This run uses the IHP SG13G2 PDK with a modified .lib file. The gates' delay, capacitance and power values were changed, so the results differ from those of the original IHP SG13G2. The other PDK files (.lef, .gds, wire RC) are unchanged.

<file path="config.mk">
export PLATFORM = ihp-sg13g2
export DESIGN_NAME = apb_wait_slave
export DESIGN_NICKNAME = d
export VERILOG_FILES = /design/src/rtl/apb_wait_slave.sv
export SDC_FILE = /design/constraint.sdc
export NUM_CORES = 1
export LEC_CHECK = 0
export BUFFER_PORTS_ARGS = -buffer_cell sg13g2_buf_2
export CORE_ASPECT_RATIO = 0.9
export CORE_MARGIN = 20
export CORE_UTILIZATION = 40
export CTS_CLUSTER_SIZE = 4
export DETAILED_ROUTE_END_ITERATION = 7
export GPL_ROUTABILITY_DRIVEN = 0
export GPL_TIMING_DRIVEN = 0
export LIB_FILES = /design/modified/sg13g2_stdcell_typ_1p20V_25C.lib
export PLACE_DENSITY = 0.59
export SYNTH_ARGS = -nofsm -noshare
export SYNTH_HDL_FRONTEND = slang
export SYNTH_SLANG_ARGS = --single-unit
</file>
<file path="constraint.sdc">
create_clock -name hclk -period 2.4 [get_ports hclk]
set_input_delay 0.72 -clock hclk [delete_from_list [all_inputs] [get_ports hclk]]
set_output_delay 0.72 -clock hclk [all_outputs]
set_load 0.005 [all_outputs]
</file>
<file path="src/rtl/apb_wait_slave.sv">
// APB target with a small register bank and a programmable wait-state count.
// Used as the default slave behind the AHB-to-APB bridge to exercise wait, OK and error paths.
module apb_wait_slave #(
    parameter int                ADDR_W     = 8,
    parameter int                DATA_W     = 32,
    parameter logic [3:0]        WAIT_RESET = 4'd2,
    parameter logic [DATA_W-1:0] ID_VALUE   = 32'hA5B0_0001
) (
    input  logic              hclk,
    input  logic              hreset,
    input  logic              psel,
    input  logic              penable,
    input  logic              pwrite,
    input  logic [ADDR_W-1:0] paddr,
    input  logic [DATA_W-1:0] pwdata,
    output logic              pready,
    output logic              pslverr,
    output logic [DATA_W-1:0] prdata
);

    typedef enum logic {IDLE, ACCESS} state_t;

    state_t              state_reg, state_next;
    logic [3:0]          cnt_reg, cnt_next;
    logic [ADDR_W-1:2]   addr_reg;
    logic                write_reg;
    logic                err_reg;
    logic [DATA_W-1:0]   wdata_reg;

    logic [3:0]          ctrl_reg;
    logic [DATA_W-1:0]   scratch_reg [4];
    logic [15:0]         wcnt_reg;
    logic [7:0]          errcnt_reg;

    logic                pready_reg, pready_next;
    logic                pslverr_reg, pslverr_next;
    logic [DATA_W-1:0]   prdata_reg, prdata_next;

    logic                setup;
    logic                complete;
    logic                setup_err;
    logic [ADDR_W-1:2]   cur_addr;
    logic [2:0]          cur_idx;
    logic                cur_err;
    logic                cur_write;
    logic [DATA_W-1:0]   rd_data;
    logic                commit_ok;
    logic [3:0]          scratch_we;

    // penable is not needed: any selected cycle in IDLE is taken as setup.
    logic unused_inputs;
    assign unused_inputs = &{1'b0, penable, paddr[1:0]};

    assign setup    = (state_reg == IDLE) && psel;
    assign complete = (state_reg == ACCESS) && (cnt_reg == 4'd0);

    assign setup_err = (paddr[ADDR_W-1:5] != '0) || (pwrite && (paddr[4:2] >= 3'd5));

    // In IDLE the transfer being set up is decoded straight from the bus so that
    // a zero-wait read can present data on the very next cycle.
    assign cur_addr  = (state_reg == IDLE) ? paddr[ADDR_W-1:2] : addr_reg;
    assign cur_idx   = cur_addr[4:2];
    assign cur_err   = (state_reg == IDLE) ? setup_err : err_reg;
    assign cur_write = (state_reg == IDLE) ? pwrite : write_reg;

    always_comb begin
        rd_data = '0;
        case (cur_idx)
            3'd0:    rd_data = DATA_W'(ctrl_reg);
            3'd5:    rd_data = ID_VALUE;
            3'd6:    rd_data = DATA_W'(wcnt_reg);
            3'd7:    rd_data = DATA_W'(errcnt_reg);
            default: rd_data = scratch_reg[cur_idx[1:0] - 2'd1];
        endcase
    end

    assign commit_ok = complete && write_reg && !err_reg;

    for (genvar gi = 0; gi < 4; gi++) begin : g_scratch_we
        assign scratch_we[gi] = commit_ok && (addr_reg[4:2] == 3'(gi + 1));
    end

    // State register
    always_ff @(posedge hclk) begin
        if (hreset) begin
            state_reg <= IDLE;
            cnt_reg   <= '0;
        end else begin
            state_reg <= state_next;
            cnt_reg   <= cnt_next;
        end
    end

    // Next-state logic
    always_comb begin
        state_next = state_reg;
        cnt_next   = cnt_reg;
        case (state_reg)
            IDLE: begin
                if (psel) begin
                    state_next = ACCESS;
                    cnt_next   = ctrl_reg;
                end
            end
            ACCESS: begin
                if (cnt_reg == 4'd0 || !psel) begin
                    state_next = IDLE;
                end else begin
                    cnt_next = cnt_reg - 4'd1;
                end
            end
            default: state_next = IDLE;
        endcase
    end

    // Output logic: decided one edge early so the outputs come straight from flops.
    always_comb begin
        pready_next  = 1'b0;
        pslverr_next = 1'b0;
        prdata_next  = '0;
        if (setup && ctrl_reg == 4'd0)
            pready_next = 1'b1;
        if (state_reg == ACCESS && psel && cnt_reg == 4'd1)
            pready_next = 1'b1;
        if (pready_next) begin
            pslverr_next = cur_err;
            if (!cur_err && !cur_write)
                prdata_next = rd_data;
        end
    end

    always_ff @(posedge hclk) begin
        if (hreset) begin
            pready_reg  <= 1'b0;
            pslverr_reg <= 1'b0;
            prdata_reg  <= '0;
            addr_reg    <= '0;
            write_reg   <= 1'b0;
            err_reg     <= 1'b0;
            wdata_reg   <= '0;
        end else begin
            pready_reg  <= pready_next;
            pslverr_reg <= pslverr_next;
            prdata_reg  <= prdata_next;
            if (setup) begin
                addr_reg  <= paddr[ADDR_W-1:2];
                write_reg <= pwrite;
                err_reg   <= setup_err;
                wdata_reg <= pwdata;
            end
        end
    end

    // Register bank
    always_ff @(posedge hclk) begin
        if (hreset) begin
            ctrl_reg   <= WAIT_RESET;
            wcnt_reg   <= '0;
            errcnt_reg <= '0;
            for (int i = 0; i < 4; i++)
                scratch_reg[i] <= '0;
        end else begin
            if (commit_ok && addr_reg[4:2] == 3'd0)
                ctrl_reg <= wdata_reg[3:0];
            for (int i = 0; i < 4; i++)
                if (scratch_we[i])
                    scratch_reg[i] <= wdata_reg;
            if (commit_ok)
                wcnt_reg <= wcnt_reg + 16'd1;
            if (complete && err_reg && errcnt_reg != 8'hFF)
                errcnt_reg <= errcnt_reg + 8'd1;
        end
    end

    assign pready  = pready_reg;
    assign pslverr = pslverr_reg;
    assign prdata  = prdata_reg;

endmodule

</file>
<file path="ihp-sg13g2_excerpts/config.mk">
# From ihp-sg13g2/config.mk (excerpt)
# The design's config.mk overrides what is set with ?=.
export DONT_USE_CELLS += \
sg13g2_lgcp_1 \
sg13g2_sighold \
sg13g2_slgcp_1 \
sg13g2_dfrbp_2
export IO_PLACER_V ?= Metal2
export IO_PLACER_H ?= Metal3
export MIN_ROUTING_LAYER    ?= Metal2
export MAX_ROUTING_LAYER    ?= Metal5
</file>
<file path="ihp-sg13g2_excerpts/tech.lef">
# From ihp-sg13g2/lef/sg13g2_tech.lef (excerpt)
LAYER Metal2
  TYPE ROUTING ;
  DIRECTION VERTICAL ;
  PITCH 0.48 ;
  WIDTH 0.20 ;
END Metal2
LAYER Metal3
  TYPE ROUTING ;
  DIRECTION HORIZONTAL ;
  PITCH 0.42 ;
  WIDTH 0.20 ;
END Metal3
LAYER Metal4
  TYPE ROUTING ;
  DIRECTION VERTICAL ;
  PITCH 0.48 ;
  WIDTH 0.20 ;
END Metal4
LAYER Metal5
  TYPE ROUTING ;
  DIRECTION HORIZONTAL ;
  PITCH 0.42 ;
  WIDTH 0.20 ;
END Metal5
# From ihp-sg13g2/lef/sg13g2_stdcell.lef (excerpt)
SITE CoreSite
  CLASS CORE ;
  SIZE 0.48 BY 3.78 ;
END CoreSite
</file>
<file path="ihp-sg13g2_excerpts/setRC.tcl">
# From ihp-sg13g2/setRC.tcl (excerpt)
# Resistance in kohm and capacitance in pF, per um of wire. Final timing uses extracted values instead.
set_layer_rc -layer Metal2 -resistance 2.53519E-03 -capacitance 1.69121E-04
set_layer_rc -layer Metal3 -resistance 1.54329E-03 -capacitance 1.82832E-04
set_layer_rc -layer Metal4 -resistance 6.31424E-04 -capacitance 1.66454E-04
set_layer_rc -layer Metal5 -resistance 6.84051E-04 -capacitance 8.57431E-05
set_wire_rc -signal -resistance 2.07259E-03 -capacitance 1.73072E-04
set_wire_rc -clock -resistance 2.48603E-03 -capacitance 1.44812E-04
</file>
<file path="ihp-sg13g2_excerpts/modified/cells.lib">
/* Modified .lib (not the original IHP SG13G2 values) */
/* An excerpt, not the whole library; the values are the modified ones that the flow read. Cells:
   for some kinds of gate, the type with the most instances after synthesis (run 1). It also covers
   part of the worst setup path after layout (run 1). Some of that path's arcs have their delay
   table, with only the index points near the path's slews and loads. Of an arc's conditions, only
   those that set its delay on the path are kept. The other tables are samples, cut to their first
   index points. Everything else is left out. */
/* /design/modified/sg13g2_stdcell_typ_1p20V_25C.lib (modified) */
library (sg13g2_stdcell_typ_1p20V_25C) {
  delay_model : table_lookup;
  capacitive_load_unit (1,pf);
  leakage_power_unit : "1pW";
  time_unit : "1ns";
  voltage_unit : "1V";
  input_threshold_pct_fall : 50;
  input_threshold_pct_rise : 50;
  nom_voltage : 1.2;
  output_threshold_pct_fall : 50;
  output_threshold_pct_rise : 50;
  slew_lower_threshold_pct_fall : 20;
  slew_lower_threshold_pct_rise : 20;
  slew_upper_threshold_pct_fall : 80;
  slew_upper_threshold_pct_rise : 80;
  power_lut_template (POWER_7x7ds1) {
    variable_1 : input_transition_time;
    variable_2 : total_output_net_capacitance;
  }
  lu_table_template (TIMING_DELAY_7x7ds1) {
    variable_1 : input_net_transition;
    variable_2 : total_output_net_capacitance;
  }
  power_lut_template (passive_POWER_7x1ds1) {
    variable_1 : input_transition_time;
  }
  cell (sg13g2_a21oi_1) {
    area : 9.072;
    cell_leakage_power : 225.52;
    pin (Y) {
      direction : "output";
      function : "!((A1*A2)+B1)";
    }
    pin (A1) {
      direction : "input";
      capacitance : 0.00268239;
    }
    pin (A2) {
      direction : "input";
      capacitance : 0.00271405;
    }
    pin (B1) {
      direction : "input";
      capacitance : 0.00256168;
    }
  }
  cell (sg13g2_a22oi_1) {
    area : 10.8486;
    pin (Y) {
      direction : "output";
      function : "!((A1*A2)+(B1*B2))";
      timing () {
        related_pin : "A1";
        timing_sense : negative_unate;
        timing_type : combinational;
        when : "(A2 * B1)";
        cell_fall (TIMING_DELAY_7x7ds1) {
          index_1 ("0.0186, 0.0966");
          index_2 ("0.001, 0.0234");
          values ( \
            "0.0605048, 0.189951", \
            "0.103477, 0.247124" \
          );
        }
      }
    }
    pin (A1) {
      direction : "input";
      capacitance : 0.00276221;
    }
    pin (A2) {
      direction : "input";
      capacitance : 0.00275516;
    }
    pin (B1) {
      direction : "input";
      capacitance : 0.0027037;
    }
    pin (B2) {
      direction : "input";
      capacitance : 0.0026837;
    }
  }
  cell (sg13g2_and2_1) {
    area : 9.072;
    cell_leakage_power : 154.123;
    pin (X) {
      direction : "output";
      function : "(A*B)";
    }
    pin (A) {
      direction : "input";
      capacitance : 0.00180522;
    }
    pin (B) {
      direction : "input";
      capacitance : 0.00180065;
    }
  }
  cell (sg13g2_and2_2) {
    area : 10.8864;
    pin (X) {
      direction : "output";
      function : "(A*B)";
      timing () {
        related_pin : "A";
        timing_sense : positive_unate;
        timing_type : combinational;
        cell_rise (TIMING_DELAY_7x7ds1) {
          index_1 ("0.0966, 0.174");
          index_2 ("0.001, 0.0468");
          values ( \
            "0.209642, 0.348885", \
            "0.255707, 0.398319" \
          );
        }
      }
    }
    pin (A) {
      direction : "input";
      capacitance : 0.00180243;
    }
    pin (B) {
      direction : "input";
      capacitance : 0.00181279;
    }
  }
  cell (sg13g2_buf_1) {
    area : 7.2576;
    cell_leakage_power : 134.587;
    pin (X) {
      direction : "output";
      function : "A";
    }
    pin (A) {
      direction : "input";
      capacitance : 0.00230866;
    }
  }
  cell (sg13g2_buf_8) {
    area : 23.5872;
    pin (X) {
      direction : "output";
      function : "A";
      timing () {
        related_pin : "A";
        timing_sense : positive_unate;
        timing_type : combinational;
        cell_rise (TIMING_DELAY_7x7ds1) {
          index_1 ("0.0186, 0.0966, 0.174");
          index_2 ("0.001, 0.1872");
          values ( \
            "0.0983319, 0.226531", \
            "0.164874, 0.295143", \
            "0.208166, 0.341891" \
          );
        }
      }
    }
    pin (A) {
      direction : "input";
      capacitance : 0.0087371;
    }
  }
  cell (sg13g2_dfrbpq_1) {
    area : 48.9888;
    cell_leakage_power : 857.667;
    pin (Q) {
      direction : "output";
      function : "IQ";
    }
    pin (CLK) {
      direction : "input";
      capacitance : 0.00246502;
      internal_power () {
        rise_power (passive_POWER_7x1ds1) {
          index_1 ("0.0186, 0.0966, 0.174");
          values ( \
            "0.0118201, 0.0114067, 0.011435" \
          );
        }
      }
    }
    pin (D) {
      direction : "input";
      capacitance : 0.00126346;
    }
    pin (RESET_B) {
      direction : "input";
      capacitance : 0.00452713;
    }
    ff (IQ,IQN) {
      clear : "RESET_B'";
      clocked_on : "CLK";
      next_state : "D";
    }
  }
  cell (sg13g2_dfrbpq_2) {
    area : 50.8032;
    pin (Q) {
      direction : "output";
      function : "IQ";
      timing () {
        related_pin : "CLK";
        timing_sense : non_unate;
        timing_type : rising_edge;
        cell_fall (TIMING_DELAY_7x7ds1) {
          index_1 ("0.0186, 0.0966");
          index_2 ("0.001, 0.0468");
          values ( \
            "0.186812, 0.256669", \
            "0.228898, 0.298675" \
          );
        }
      }
    }
    pin (CLK) {
      direction : "input";
      capacitance : 0.00247336;
    }
    pin (D) {
      direction : "input";
      capacitance : 0.00126672;
    }
    pin (RESET_B) {
      direction : "input";
      capacitance : 0.00456634;
    }
    ff (IQ,IQN) {
      clear : "RESET_B'";
      clocked_on : "CLK";
      next_state : "D";
    }
  }
  cell (sg13g2_inv_1) {
    area : 5.4432;
    cell_leakage_power : 69.3035;
    pin (Y) {
      direction : "output";
      function : "!(A)";
      timing () {
        related_pin : "A";
        timing_sense : negative_unate;
        timing_type : combinational;
        cell_rise (TIMING_DELAY_7x7ds1) {
          index_1 ("0.0186, 0.0966, 0.174");
          index_2 ("0.001, 0.0234");
          values ( \
            "0.0240607, 0.0993294", \
            "0.0466051, 0.149033", \
            "0.0578674, 0.188405" \
          );
        }
      }
    }
    pin (A) {
      direction : "input";
      capacitance : 0.00252336;
    }
  }
  cell (sg13g2_mux2_1) {
    area : 18.144;
    cell_leakage_power : 253.729;
    pin (X) {
      direction : "output";
      function : "(!S*A0)+(S*A1)";
      timing () {
        related_pin : "S";
        timing_sense : negative_unate;
        timing_type : combinational;
        when : "(A0 * !A1)";
        cell_rise (TIMING_DELAY_7x7ds1) {
          index_1 ("0.0186, 0.0966, 0.174");
          index_2 ("0.001, 0.0234");
          values ( \
            "0.144452, 0.231005", \
            "0.186079, 0.272761", \
            "0.211966, 0.298616" \
          );
        }
      }
      internal_power () {
        related_pin : "S";
        rise_power (POWER_7x7ds1) {
          index_1 ("0.0186, 0.0966, 0.174");
          index_2 ("0.001, 0.0234, 0.039");
          values ( \
            "0.016792, 0.0174961, 0.017547", \
            "0.016623, 0.0172915, 0.0173995", \
            "0.0165653, 0.0171028, 0.0172167" \
          );
        }
      }
    }
    pin (A0) {
      direction : "input";
      capacitance : 0.00247469;
    }
    pin (A1) {
      direction : "input";
      capacitance : 0.0025673;
    }
    pin (S) {
      direction : "input";
      capacitance : 0.00449478;
    }
  }
  cell (sg13g2_nand2_1) {
    area : 7.2576;
    cell_leakage_power : 86.1203;
    pin (Y) {
      direction : "output";
      function : "!(A*B)";
      timing () {
        related_pin : "A";
        timing_sense : negative_unate;
        timing_type : combinational;
        cell_rise (TIMING_DELAY_7x7ds1) {
          index_1 ("0.0186, 0.0966, 0.174");
          index_2 ("0.001, 0.0234, 0.039");
          values ( \
            "0.0218093, 0.0833859, 0.124892", \
            "0.0419574, 0.124332, 0.167319", \
            "0.0520121, 0.156776, 0.204897" \
          );
        }
      }
      internal_power () {
        related_pin : "B";
        rise_power (POWER_7x7ds1) {
          index_1 ("0.0186, 0.0966, 0.174");
          index_2 ("0.001, 0.0234, 0.039");
          values ( \
            "0.00295395, 0.00317737, 0.00314", \
            "0.00272294, 0.00297123, 0.0029791", \
            "0.00289911, 0.00287784, 0.00293404" \
          );
        }
      }
    }
    pin (A) {
      direction : "input";
      capacitance : 0.0026262;
    }
    pin (B) {
      direction : "input";
      capacitance : 0.00271009;
    }
  }
  cell (sg13g2_nor2b_1) {
    area : 9.072;
    cell_leakage_power : 264.424;
    pin (Y) {
      direction : "output";
      function : "!(A+!B_N)";
      timing () {
        related_pin : "B_N";
        timing_sense : positive_unate;
        timing_type : combinational;
        cell_rise (TIMING_DELAY_7x7ds1) {
          index_1 ("0.0186, 0.0966");
          index_2 ("0.001, 0.0234");
          values ( \
            "0.0877065, 0.247903", \
            "0.128623, 0.289122" \
          );
        }
      }
    }
    pin (A) {
      direction : "input";
      capacitance : 0.00222184;
    }
    pin (B_N) {
      direction : "input";
      capacitance : 0.00172211;
    }
  }
  cell (sg13g2_o21ai_1) {
    area : 9.072;
    cell_leakage_power : 154.501;
    pin (Y) {
      direction : "output";
      function : "!((A1+A2)*B1)";
      timing () {
        related_pin : "A1";
        timing_sense : negative_unate;
        timing_type : combinational;
        cell_rise (TIMING_DELAY_7x7ds1) {
          index_1 ("0.0966, 0.174, 0.3294");
          index_2 ("0.001, 0.0234");
          values ( \
            "0.133488, 0.358445", \
            "0.159438, 0.397271", \
            "0.196252, 0.468329" \
          );
        }
      }
    }
    pin (A1) {
      direction : "input";
      capacitance : 0.00296696;
    }
    pin (A2) {
      direction : "input";
      capacitance : 0.00293973;
    }
    pin (B1) {
      direction : "input";
      capacitance : 0.00282447;
    }
  }
  cell (sg13g2_or2_1) {
    area : 9.072;
    cell_leakage_power : 137.874;
    pin (X) {
      direction : "output";
      function : "(A+B)";
      timing () {
        related_pin : "A";
        timing_sense : positive_unate;
        timing_type : combinational;
        cell_rise (TIMING_DELAY_7x7ds1) {
          index_1 ("0.0186, 0.0966, 0.174");
          index_2 ("0.001, 0.0234");
          values ( \
            "0.0918777, 0.199416", \
            "0.152455, 0.260846", \
            "0.19152, 0.301328" \
          );
        }
      }
    }
    pin (A) {
      direction : "input";
      capacitance : 0.00175281;
    }
    pin (B) {
      direction : "input";
      capacitance : 0.00163096;
    }
  }
  cell (sg13g2_tiehi) {
    area : 7.2576;
    cell_leakage_power : 85.9378;
    pin (L_HI) {
      direction : "output";
      function : "1";
    }
  }
  cell (sg13g2_xnor2_1) {
    area : 14.5152;
    cell_leakage_power : 296.046;
    pin (Y) {
      direction : "output";
      function : "!(A^B)";
      timing () {
        related_pin : "A";
        timing_sense : non_unate;
        timing_type : combinational;
        cell_rise (TIMING_DELAY_7x7ds1) {
          index_1 ("0.0186, 0.0966, 0.174");
          index_2 ("0.001, 0.0234");
          values ( \
            "0.0543961, 0.186415", \
            "0.0819378, 0.218583", \
            "0.0990472, 0.246367" \
          );
        }
      }
    }
    pin (A) {
      direction : "input";
      capacitance : 0.00539692;
    }
    pin (B) {
      direction : "input";
      capacitance : 0.00488478;
    }
  }
}
</file>
The following results are with the modified .lib, not the original.
Cells and area after synthesis (run 1), for the excerpt's cell types
{ "synth_cell_usage": {"columns": ["cell", "n", "area_um2"], "rows": [
  ["dfrbpq_1", 232, 11365.4],
  ["nand2_1", 164, 1190.2],
  ["mux2_1", 111, 2014.0],
  ["o21ai_1", 88, 798.3],
  ["nor2b_1", 83, 753.0],
  ["a21oi_1", 57, 517.1],
  ["buf_1", 34, 246.8],
  ["and2_1", 29, 263.1],
  ["a22oi_1", 26, 282.1],
  ["buf_8", 25, 589.7],
  ["xnor2_1", 15, 217.7],
  ["inv_1", 10, 54.4],
  ["or2_1", 4, 36.3],
  ["tiehi", 1, 7.3],
  ["types not in the excerpt (21)", 205, 2464.0],
  ["all cells", 1084, 20799.3]
]} }

Worst setup path after layout (run 1), arc by arc
With extracted wires. A load is pins plus wire; the timer also models wire resistance, so a delay can differ from the table's value at that load.
{ "layout_launch": {"path_kind": "register -> register", "launch_clock_arrival_ns": 0.7860} }
{ "layout_arcs": {"columns": ["cell", "arc", "edges", "input_wire_delay_ns", "input_transition_ns", "fanout", "load_cap_pF", "cell_delay_ns"], "rows": [
  ["dfrbpq_2", "CLK->Q", "rise->fall", 0.0000, 0.0414, 2, 0.0137, 0.2185],
  ["buf_8", "A->X", "fall->fall", 0.0002, 0.0383, 3, 0.0313, 0.1461],
  ["buf_16", "A->X", "fall->fall", 0.0005, 0.0477, 7, 0.0395, 0.1475],
  ["mux2_1", "S->X", "fall->rise", 0.0004, 0.0422, 1, 0.0118, 0.1987],
  ["buf_8", "A->X", "rise->rise", 0.0001, 0.0832, 6, 0.0340, 0.1762],
  ["nor2b_1", "B_N->Y", "rise->rise", 0.0003, 0.0565, 1, 0.0034, 0.1248],
  ["buf_2", "A->X", "rise->rise", 0.0000, 0.0740, 3, 0.0235, 0.2066],
  ["buf_8", "A->X", "rise->rise", 0.0002, 0.1032, 3, 0.0325, 0.1904],
  ["buf_16", "A->X", "rise->rise", 0.0008, 0.0570, 8, 0.0470, 0.1472],
  ["a22oi_1", "A1->Y", "rise->fall", 0.0003, 0.0471, 1, 0.0061, 0.1068],
  ["o21ai_1", "A1->Y", "fall->rise", 0.0001, 0.1114, 1, 0.0066, 0.1950],
  ["and2_2", "A->X", "rise->rise", 0.0001, 0.1667, 1, 0.0136, 0.2904]
]} }
{ "layout_capture": {"arrival_time_ns": 2.9374, "required_ns": 3.0230, "setup_slack_ns": 0.0856} }

The following results are with the modified .lib, not the original.
==> impl.org, run 1 <==
** Route
- Post-detailed-route count of antenna-violating nets :: 0
- After detailed routing, the Metal4 layer carries 1.05 mm of wire.
- For this run, design rule violations remaining after detail routing come to 0.
- In the final routing, the length of wire on Metal2 measures 23.9 mm.
- Wire segments on Metal3 add up to 22.0 mm in the final route.
- Vias per cell :: 5.62
- Dividing the detail-routed wire length by the instance count gives 30.2 um.
- For this block, the via count after detailed routing is 8746.
- Top routing layer in use :: Metal5
- Starting DRT DRC Count :: 411
- Final Routed Wirelength :: 47.1 mm
- Drt first pass iters :: 4

** Setup path
- Gate family responsible for the most delay along the worst path :: buffers and inverters
- In this run the worst path has a maximum fanout of 8.
- STA puts the critical path data required time at 3.02 ns.
- STA classifies the critical path endpoint as a register.
- Slack of the worst reg-to-reg path :: 0.09 ns
- Critical Path AT :: 2.94 ns
- Counting cells, the worst reg-to-reg path comes to 11.
- Startpoint-to-endpoint class of the critical path :: register to register
- Levels on crit path :: 11
- STA classifies the critical path startpoint as a register.
- Critical-path cell with the highest stage delay :: sg13g2_and2_2
- Together, buffers and inverters on the worst path number 6.
- Delay of the slowest cell on the worst path :: 0.29 ns
- Walking the worst path, the cells encountered are buf_8 -> buf_16 -> mux2_1 -> buf_8 -> nor2b_1 -> buf_2 -> buf_8 -> buf_16 -> a22oi_1 -> o21ai_1 -> and2_2.
- Counting stages on the worst path, the most repeated cell is sg13g2_buf_8.

** STA
- Setup violations remaining at the end of the flow were counted as 0.
- The number of max-fanout violations in the final report was 1.
- Clock skew on the completed layout was measured at 0.0193 ns.
- In the post-route analysis, the smallest setup slack over all paths is 0.0856 ns.
- Final critical path time including I/O delays and setup :: 2.31 ns
- Aggregate negative setup slack :: 0 ns
- The final-report max-slew violation count was 0.
- For the pin with the worst max-slew slack, the measured transition is 0.512 ns.
- Of the available clock period, the critical path in the final layout requires 96.4%.
- Measured against its own limit, the worst slew margin works out to 79.6%.
- Setup repair after global routing could not meet its margin everywhere.
- The final number of hold-violating endpoints is 0.
- FMAX :: 432 MHz

** Power
- Switching power total :: 1.95 mW
- For this design the ratio of total power to cell area is 513 mW/mm2.
- Share of total power in combinational logic :: 4.1%
- In this run, flip-flops and latches consume 39.1% of the power.
- Total chip power :: 14.5 mW
- Of the total power, the clock network draws 56.7%.
- Maximum vdd drop :: 7020 uV
- In this run switching power makes up 13.5% of total power.
- Power Internal :: 12.5 mW
- Leakage power :: 2400 nW

** Final layout
- Register cell area after layout :: 0.0114 mm2
- Net count of the finished layout :: 1598
- Cells with a size suffix above 1 make up 18.4% of the layout.
- The repair_antennas step left the layout with diodes totalling 0.
- Layout overhead on the synthesized area :: 35.5%
- Final core utilization :: 55.5%
- Multi-input gate area :: 0.00807 mm2
- Flip-flop count of the largest register after layout :: 128
- Design area :: 0.0282 mm2
- Fill cells in the final layout number 2652.

** Status
- Outcome :: finished, violations left
- Failing checks :: fanout limit

** Synthesis
- Counting flops and latches in the post-synthesis netlist gives 232.
- After synthesis, flip-flops and latches occupy 54.6% of the total area.
- The largest total area in the synthesized netlist belongs to sg13g2_dfrbpq_1.
- Most instantiated library cell after synthesis :: sg13g2_dfrbpq_1
- Among all flip-flop cells after synthesis, the most frequent one is sg13g2_dfrbpq_1.
- In this run, distinct cell masters in the synthesized netlist total 35.
- Dividing the synthesized area by the synthesized cell count gives 19.2 um2.
- Summed over its instances, the top area cell type makes up 54.6% of the synthesized netlist area.
- Synthesis produced 1084 cells.
- Most area-consuming cells after synthesis :: sg13g2_dfrbpq_1, sg13g2_mux2_1, sg13g2_nand2_1
- Post-synthesis cell area :: 0.0208 mm2
- Number of warnings reported in the yosys synthesis log :: 1
- Most frequent cells after synthesis :: sg13g2_dfrbpq_1, sg13g2_nand2_1, sg13g2_mux2_1

** Clock tree
- Sink count of the clock tree :: 232
- Post-CTS clock slew at the launch and capture registers of the worst setup and hold paths :: 0.04 ns
- The clock reaches the later pin of the worst-skew pair after 0.79 ns.
- In this run the deepest clock path goes through 3 buffers.
- Num CTS Buffers :: 75
- H-tree lvl count :: 4
- TritonCTS built the clock tree.
- The root buffer cell chosen for the clock tree is sg13g2_buf_8.

** Min path
- Hold WC Path Type :: input port to register
- The worst hold path was traced through 3 stages.

** Placed design
- Timing analysis after detailed placement gives a worst setup slack of -1.26 ns.
- # port buffers :: 73
- Total cell area at the placement stage :: 0.0237 mm2
- Final HPWL DP :: 35.5 mm

** Die
- From left edge to right edge, the die measures 280 um.
- 79 I/O pins were placed.
- Well tap count :: 0
- The initial utilization of the core area, before any placement, comes to 40.9%.
- The floorplan step defined a die boundary enclosing 0.0719 mm2.
- The floorplan has 56 rows.
- Height of the chip :: 256 um
- Standard cell core area :: 0.0508 mm2

** GRT
- GRT Total Usage :: 8.71%
- Antenna violations before repair :: 0
- The number of global-route vias before repair was 9221.
- Entering global routing, the biggest net connects 17 pins.
- First-pass GRT wire length :: 70.0 mm
- For this run the aggregate overflow at the end of global routing stands at 0.

** Job
- Max-cap violations in this run came to 0.
power groups by stage:
| stage | sequential, mW | clock, mW | combinational [mW] |
|---|---|---|---|
| 6_report | 5.66 | 8.21 | 0.594 |
| 5_1_grt | 5.67 | 8.43 | 0.638 |
| 4_1_cts | 5.66 | 8.25 | 0.559 |
| 3_5_place_dp | 5.73 | 0 | 0.523 |
| 3_3_place_gp | 5.73 | 0 | 0.478 |
| 2_1_floorplan | 5.72 | 0 | 0.343 |
cell type report:
class,instances,area share [%]
Sequential cell,232,40.3
Multi-Input combinational cell,752,28.6
Clock buffer,81,13.0
Timing Repair Buffer,161,6.83
Tie cell,232,5.97
Buffer,88,5.04
Inverter,11,0.219
metrics by stage:
step	instances	hold slack, ns
2_1_floorplan	1315	0.315
3_3_place_gp	1388	0.329
3_5_place_dp	1462	0.332
4_1_cts	1548	0.136
5_1_grt	1557	0.135
6_report	1557	0.180
timing repair:
action                                  in CTS  in global routing
pin swaps                                    6                  8
setup buffers                                5                  9
hold buffers                                 0                  0
endpoints found under the setup margin     187                160
resized for setup                           98                 50
cells in the final DEF, fill, tap and decap left out, types with 56 or more instances in the layout:
| master | n |
|---|---|
| sg13g2_a21oi_1 | 57 |
| sg13g2_buf_1 | 56 |
| sg13g2_buf_16 | 90 |
| sg13g2_buf_2 | 113 |
| sg13g2_dfrbpq_1 | 231 |
| sg13g2_mux2_1 | 111 |
| sg13g2_nand2_1 | 162 |
| sg13g2_nand2b_1 | 70 |
| sg13g2_nor2b_1 | 83 |
| sg13g2_o21ai_1 | 88 |
| sg13g2_tiehi | 232 |
routing by layer:
metal | track usage (%) | vias to the layer above
Metal3 | 15.0 | 136
Metal5 | 0 | -
Metal4 | 0.0953 | 6
Metal1 | - | 4610
Metal2 | 20.2 | 3994
final timing paths:
kind,end,from
worst min-delay path,wdata_reg[20],pwdata[20]
worst max register to register,prdata[2],state_reg
worst max-delay path,prdata[2],state_reg
worst min register to register,scratch_reg[0][10],scratch_reg[0][10]
worst min-delay path: cells and delay by family:
| kind | cells | cell delay [ns] |
|---|---|---|
| AOI/OAI and AO/OA | 1 | 0.06 |
| and+or+nand+nor | 1 | 0.03 |
| buffers and inverters | 1 | 0.10 |
cells by family after synthesis:
group,count (synthesis),synth area share [%]
multiplexers,121,11.5
flip-flops,232,54.6
AND/OR/NAND/NOR,435,17.6
XOR/XNOR,19,1.33
AO/OA/AOI/OAI,177,8.10
buffers and inverters,99,6.73
other,1,0.0349
Note: power is estimated with default switching activity, not from simulation.
==> run 2, diff against run 1 <==
--- a/config.mk
+++ b/config.mk
@@ -5,6 +5,7 @@
 export SDC_FILE = /design/constraint.sdc
 export NUM_CORES = 1
 export LEC_CHECK = 0
+export ABC_AREA = 1
 export BUFFER_PORTS_ARGS = -buffer_cell sg13g2_buf_2
 export CORE_ASPECT_RATIO = 0.9
 export CORE_MARGIN = 20
@@ -14,7 +15,7 @@
 export GPL_ROUTABILITY_DRIVEN = 0
 export GPL_TIMING_DRIVEN = 0
 export LIB_FILES = /design/modified/sg13g2_stdcell_typ_1p20V_25C.lib
-export PLACE_DENSITY = 0.59
+export PLACE_DENSITY = 0.6
 export SYNTH_ARGS = -nofsm -noshare
 export SYNTH_HDL_FRONTEND = slang
 export SYNTH_SLANG_ARGS = --single-unit
The following results are with the modified .lib, not the original.
==> run 2 against run 1 <==
  * The flow still finishes with violations (fanout limit)
  * Critical path depth grew 4
  * Sequential share of layout area rose by 4.1 points
  * Via count decreased by 1.7%
  * Total power is 0.88% lower
  * Core utilization up 0.51 points
  * Clock skew decreased by 0.010 ns
  * Flip-flop and latch count unchanged
  * Final cell count is 1.9% higher
  * Largest cell class unchanged
  * Largest power group unchanged
  * Highest routed layer is now Metal4
==> impl.org, run 2 <==
** Route
- The detail route stage leaves a number of antenna-violating nets equal to 0.
- Routed wire length on Metal3 :: 20.7 mm
- Total length of routed Metal4 wires :: 1.56 mm
- Vias :: 8594
- Post-detailed-route DRC marker count :: 0
- Starting DRT DRC Count :: 344
- After detailed routing, the average wire length per cell comes to 27.3 um.
- For this block, wires on Metal2 add up to 20.9 mm.
- Vias per cell :: 5.42
- Drt first pass iters :: 4
- The final layout contains routed wiring with a total length of 43.2 mm.

** Synthesis
- Unique masters post-synth :: 32
- sg13g2_dfrbpq_1 takes more of the synthesized area than any other cell.
- Instance count of the mapped netlist :: 1137
- The synthesized design devotes to its leading area cell type 60.5% of total area.
- Seq/Total Area, Yosys :: 60.5%
- The cell area that synthesis handed to floorplanning was 0.0188 mm2.
- After synthesis, the mean cell area works out to 16.5 um2.
- Most used flip-flop cell after synthesis :: sg13g2_dfrbpq_1
- After synthesis, the most frequently instantiated cells are sg13g2_nand2_1, sg13g2_o21ai_1, sg13g2_dfrbpq_1.
- Flop and latch count out of synthesis :: 232
- By area the synthesized netlist is led by sg13g2_dfrbpq_1, sg13g2_o21ai_1, sg13g2_nand2_1.
- Yosys instantiated no cell more often than sg13g2_nand2_1.
- Number of warnings reported in the yosys synthesis log :: 1

** Status
- The final reports fail on fanout limit.
- Outcome :: finished, violations left

** Clock tree
- The tree is rooted in a sg13g2_buf_8.
- Sink count of the clock tree :: 232
- The number of clock buffers added by TritonCTS is 75.
- The clock tree synthesis step divided the H-tree into 4 levels.
- After clock tree synthesis, the clock-pin slew on the worst setup and hold paths is 0.04 ns.
- TritonCTS built the clock tree.
- In this run the deepest clock path goes through 3 buffers.
- Clock latency on the worst-skew pair :: 0.78 ns

** Final layout
- Most common cell after layout, fill and taps aside :: sg13g2_nand2_1
- Summing all non-filler instances in the final layout gives an area of 0.0256 mm2.
- In the final layout, the share of cells above drive strength 1 is 15.1%.
- Net count of the finished layout :: 1627
- Commonest cells after routing, fill and taps aside :: sg13g2_nand2_1, sg13g2_o21ai_1, sg13g2_tiehi
- Flip-flop count of the largest register after layout :: 128
- Layout overhead on the synthesized area :: 36.1%
- 0 antenna diodes ended up in the layout.

** Job
- The tool flagged a number of max-cap violations equal to 0.

** STA
- Transition time at the pin with the least slew margin :: 0.490 ns
- Based on the critical path, the design can be clocked at up to 447 MHz.
- Final critical path time including I/O delays and setup :: 2.24 ns
- For the final routed database, the setup TNS stands at 0 ns.
- Normalized max-slew margin :: 80.5%
- The final number of hold-violating endpoints came to 0.
- Share of the cycle needed by the critical path after routing :: 93.2%
- Skew final :: 0.00932 ns
- Final setup viols :: 0
- Number of max-fanout violations in the final report :: 1
- Setup repair after global routing could not meet its margin everywhere.
- Number of pins with negative max-slew slack in the final report :: 0

** Min path
- Startpoint of the most critical hold path :: pwrite
- The tightest min-delay check is of the input port to register type.

** Setup path
- In this run the critical register-to-register path is launched from state_reg.
- Tracing the worst setup path back leads to its startpoint at state_reg.
- STA classifies the critical path endpoint as a register.
- By startpoint and endpoint, the worst setup path is classified as register to register.
- In this run the worst path has a maximum fanout of 8.
- Data on the critical path arrives at its endpoint at 2.82 ns.
- The worst setup path is launched from a register.
- Data required time at the worst endpoint :: 2.98 ns

** Power
- Maximum vdd drop :: 8140 uV
- The design draws 14.3 mW.
- The analysis attributes to cell leakage a power of 2090 nW.
- Dividing total power by cell area gives a power density of 561 mW/mm2.

** Die
- Standard cell core area :: 0.0457 mm2
- Height of the chip :: 246 um
- The die is 268 um wide.
- Total die area :: 0.0659 mm2
- Row generation in the floorplan step produced 53 rows.
- The design received a total of 0 well taps at floorplan.
- Once the floorplan was initialized, standard cells occupied 41.1% of the core.
- During I/O placement, the number of pins put on the boundary was 79.

** GRT
- GRT Total Usage :: 8.68%
- Antenna violations before repair :: 0
- Entering global routing, the biggest net connects 17 pins.
- The first global-routing pass estimated 65.2 mm of wire.
- Remaining global-route overflow :: 0
- The number of global-route vias before repair was 8898.

** Placed design
- Once placement finished, the instance area stood at 0.0216 mm2.
- Final HPWL DP :: 32.7 mm
- During placement, the flow inserted port buffers numbering 74.
-- run 2: path summary, 6_finish.rpt --
path	end	slack, ns	cells after the start
worst max register to register	prdata[13]	0.16	15
worst max-delay path	prdata[13]	0.16	15
worst min-delay path	write_reg	0.24	3
worst min register to register	scratch_reg[2][16]	0.32	2
-- run 2: cell type report --
| class | instances | area [um2] |
|---|---|---|
| Buffer | 61 | 639 |
| Clock buffer | 81 | 3650 |
| Inverter | 137 | 767 |
| Timing Repair Buffer | 141 | 1440 |
| Sequential cell | 232 | 11400 |
| Fill cell | 2500 | 20100 |
| Tie cell | 232 | 1680 |
| Multi-Input combinational cell | 702 | 6030 |
-- run 2: through the flow --
stage / hold slack, ns / instances / utilization (%) / worst slack (ns)
6_report: 0.242 / 1586 / 56.0 / 0.164
5_1_grt: 0.196 / 1586 / 56.0 / -0.0478
4_1_cts: 0.198 / 1586 / 55.7 / -0.0305
3_5_place_dp: 0.317 / 1500 / 47.2 / -1.76
3_3_place_gp: 0.312 / 1442 / 46.3 / -0.512
2_1_floorplan: 0.299 / 1368 / - / 0.406
-- run 2: where the power goes --
| group | switching (mW) | internal, mW | total [mW] |
|---|---|---|---|
| clock network | 1.64 | 6.55 | 8.19 |
| logic | 0.298 | 0.191 | 0.489 |
| registers | 0.0124 | 5.65 | 5.66 |
-- run 2: repair_timing --
item | CTS | global route
hold buffers | 0 | 0
pin swaps | 2 | 2
setup endpoints to repair | 61 | 93
setup buffers | 5 | 4
endpoints found under the hold margin | 0 | 0
gates resized for setup | 44 | 30
-- run 2: worst max-delay path, cell delays in order (launching register included) --
cell,delay (ns)
sg13g2_dfrbpq_2,0.27
sg13g2_buf_8,0.19
sg13g2_buf_16,0.14
sg13g2_nand4_1,0.11
sg13g2_o21ai_1,0.10
sg13g2_nand2_2,0.08
sg13g2_inv_1,0.07
sg13g2_nand2_2,0.09
sg13g2_inv_4,0.06
sg13g2_nand2_2,0.06
sg13g2_buf_8,0.17
sg13g2_buf_16,0.16
sg13g2_inv_4,0.06
sg13g2_buf_16,0.14
sg13g2_o21ai_1,0.19
sg13g2_o21ai_1,0.16
-- run 2: routing by layer --
layer / global-route usage, % / part of all wire, %
Metal2: 19.7 / 48
Metal3: 15.3 / 48
Metal4: 0.240 / 3.6
Metal5: 0 / 0
-- run 2: logic make-up after synthesis --
kind of cell / synth area share [%]
DFF: 60.5
other: 0.0386
and+or+nand+nor: 15.9
buffers and inverters: 7.47
AOI/OAI and AO/OA: 15.9
xor gates and xnor gates: 0.232
==> run 3, diff against run 2 <==
--- a/config.mk
+++ b/config.mk
@@ -16,6 +16,7 @@
 export GPL_TIMING_DRIVEN = 0
 export LIB_FILES = /design/modified/sg13g2_stdcell_typ_1p20V_25C.lib
 export PLACE_DENSITY = 0.6
+export SETUP_SLACK_MARGIN = 0.2
 export SYNTH_ARGS = -nofsm -noshare
 export SYNTH_HDL_FRONTEND = slang
 export SYNTH_SLANG_ARGS = --single-unit
The following results are with the modified .lib, not the original.
==> run 3 against run 2 <==
  * Critical path type unchanged
  * Final cell count increased by 1.5%
  * Core utilization rose by 1.8 points
  * Critical endpoint is now pslverr
  * Highest routed layer is now Metal5
  * Sequential power barely moved
  * The run still ends with fanout limit unresolved
==> impl.org, run 3 (synthesized netlist as in run 2, its figures left out) <==
** Status
- The run finished, with violations left.
- The final reports fail on fanout limit.

** Route
- Post-detailed-route count of antenna-violating nets :: 0
- Vias per cell :: 5.40
- After detailed routing, the average wire length per cell comes to 27.3 um.
- Drt first pass iters :: 5
- For this block, the initial DRC count from the detailed router was 368.
- Final Routed Wirelength :: 43.9 mm
- In the routed design, unresolved DRC markers number 0.
- Vias :: 8686

** Placed design
- # port buffers :: 74
- The number of placed instances, taps included, is 1500.
- Detailed placement ended at an HPWL of 32.7 mm.
- Timing analysis after detailed placement gives a worst setup slack of -1.76 ns.

** Min path
- In this run the worst hold path is classified as input port to register.

** Final layout
- After the last flow step, the layout net total stands at 1651.
- The repair_antennas step left the layout with diodes totalling 0.
- Relative to the synthesized area, the layout overhead comes to 40.6%.
- Register cell area after layout :: 0.0114 mm2
- Final core utilization :: 57.8%
- Leaving out fill and tap cells, the most frequent cells in the layout are sg13g2_nand2_1, sg13g2_o21ai_1, sg13g2_dfrbpq_1, sg13g2_tiehi, sg13g2_inv_1.
- Flip-flop count of the largest register after layout :: 128
- Non-filler cells in the finished layout :: 1610
- Layout cell share with drive strength beyond 1 :: 17.5%
- Number of filler instances in the final layout :: 2424
- The library cell used most frequently in the layout, excluding fill and tap cells, is sg13g2_nand2_1.
- Multi-input gate area :: 0.00608 mm2

** Clock tree
- Clock-pin slew was measured on the worst setup and hold paths at 0.04 ns.
- Clock tree root driver cell :: sg13g2_buf_8
- The clock drives 232 sinks.
- The clock passes through at most 3 buffers.
- At the later pin of the worst-skew pair, clock insertion delay measures 0.78 ns.
- Clock tree from TritonCTS :: done
- Quantity of hold-fixing buffers added after cts :: 0
- Num CTS Buffers :: 75
- H-tree lvl count :: 4

** Die
- The die is 268 um wide.
- In this run the standard cell core region covers 0.0457 mm2.
- During tapcell insertion the tool placed 0 well taps.
- Measured along the y axis, the die boundary spans 246 um.
- Number of standard-cell rows in the floorplan :: 53
- During I/O placement, the number of pins put on the boundary was 79.
- Total die area :: 0.0659 mm2
- Effective utilization at floorplan :: 41.1%

** Setup path
- Data required time at the worst endpoint :: 3.04 ns
- Kind of end point of the critical path :: register
- In this run the worst path has a maximum fanout of 8.
- The worst setup path is launched from a register.
- Critical Path AT :: 3.04 ns
- Startpoint-to-endpoint class of the critical path :: register to register

** Power
- Register share of total power :: 39.1%
- Pwr per Cell Area :: 548 mW/mm2
- Power Internal :: 12.5 mW
- For this design the total switching power over the nets is 1.97 mW.
- IR analysis of the VDD net gives a maximum drop of 8200 uV.
- Sw Share :: 13.6%
- Clock power frac :: 56.6%
- For this design the static power due to leakage is 2050 nW.
- Share of total power in combinational logic :: 4.2%

** STA
- Clock skew on the completed layout was measured at 0.0102 ns.
- The final critical path takes up 99.8% of the cycle.
- Hold is met by 0.239 ns.
- Derived from the worst setup path, the maximum achievable clock frequency is 417 MHz.
- In this run the tightest slew margin relative to its limit is 79.9%.
- Number of max-fanout violations in the final report :: 1
- Number of pins with negative max-slew slack in the final report :: 0
- Final hold viol count :: 0
- The worst path meets setup with 0.00375 ns of slack.
- Setup violations remaining at the end of the flow were counted as 0.
- Setup repair after global routing could not meet its margin everywhere.
- Final critical path time including I/O delays and setup :: 2.40 ns
- Transition time at the pin with the least slew margin :: 0.505 ns

** GRT
- Antenna violations before repair :: 0
- First-pass GRT wire length :: 65.9 mm
- The number of global-route vias before repair is 8945.
- Summed over all layers, the global routing overflow is 0.
- For this run, the total global-route usage over all layers was measured as 8.78%.
- Entering global routing, the biggest net connects 17 pins.

** Job
- Max-cap violations in this run came to 0.
-- run 3: cell types whose count changed in the layout (fill, tap and decap cells not counted), moves of 2 or more --
cell,delta
sg13g2_nor2_1,-4
sg13g2_buf_1,-3
sg13g2_buf_4,+6
sg13g2_buf_16,+8
sg13g2_nor2_2,+4
sg13g2_buf_8,+15
sg13g2_inv_1,-4
sg13g2_a21oi_2,+3
sg13g2_nand2_2,+5
sg13g2_nand2_1,-5
sg13g2_inv_2,+4
sg13g2_a21oi_1,-3
sg13g2_buf_2,-2
-- run 3: worst max-delay path: stages, from the launching register on --
cell and delay [ns]:
sg13g2_dfrbpq_1 0.21, sg13g2_buf_8 0.16, sg13g2_buf_16 0.15, sg13g2_buf_16 0.12, sg13g2_nand4_1 0.08, sg13g2_o21ai_1 0.11, sg13g2_nand2_2 0.08, sg13g2_buf_1 0.16
sg13g2_buf_1 0.13, sg13g2_buf_1 0.13, sg13g2_buf_1 0.14, sg13g2_buf_1 0.13, sg13g2_buf_1 0.12, sg13g2_buf_1 0.12, sg13g2_buf_1 0.12, sg13g2_buf_1 0.12
sg13g2_buf_1 0.12, sg13g2_nor2b_1 0.06
-- run 3: per-stage QoR --
step | setup TNS, ns | cell area, um2 | power, mW
finish | 0 | 26400 | 14.5
global route | -0.633 | 26400 | 14.7
CTS | 0 | 25900 | 14.4
detailed placement | -105.91 | 21600 | 6.17
global placement | -14.21 | 21100 | 6.13
floorplan | 0 | 20500 | 5.97
-- run 3: area by class of cell --
type,count,area share (%)
flip-flops and latches,232,43.0
multi-input cells,702,23.0
plain buffers,65,3.30
inverters,137,2.96
tie cells,232,6.38
clock buffers,81,13.8
repair buffers,161,7.45
-- run 3: worst paths after layout --
path	cells after the start	slack (ns)	end	from
setup / recovery	17	0.004	pslverr	state_reg
hold / removal	3	0.24	write_reg	pwrite
setup reg to reg	17	0.004	pslverr	state_reg
hold reg to reg	2	0.32	scratch_reg[2][16]	scratch_reg[2][16]
-- run 3: timing repair --
| action | CTS | global route |
|---|---|---|
| gates resized for setup | 100 | 63 |
| setup endpoints to repair | 121 | 142 |
| pin swaps | 9 | 18 |
| setup buffers | 22 | 7 |
-- run 3: power by group through the flow --
| stage | Clock, mW | Sequential [mW] | Combinational, mW |
|---|---|---|---|
| after floorplan | 0 | 5.73 | 0.243 |
| after global placement | 0 | 5.73 | 0.397 |
| after detailed placement | 0 | 5.73 | 0.437 |
| after CTS | 8.23 | 5.66 | 0.529 |
| after global routing | 8.40 | 5.66 | 0.658 |
| final | 8.19 | 5.66 | 0.610 |
-- run 3: metal layers --
layer | up-vias | GRT usage [%] | routed length (um)
Metal4 | 2 | 0.136 | 1330
Metal5 | - | 0 | 18
Metal3 | 176 | 15.4 | 21000
Metal2 | 3891 | 20.1 | 21500
Metal1 | 4617 | - | -
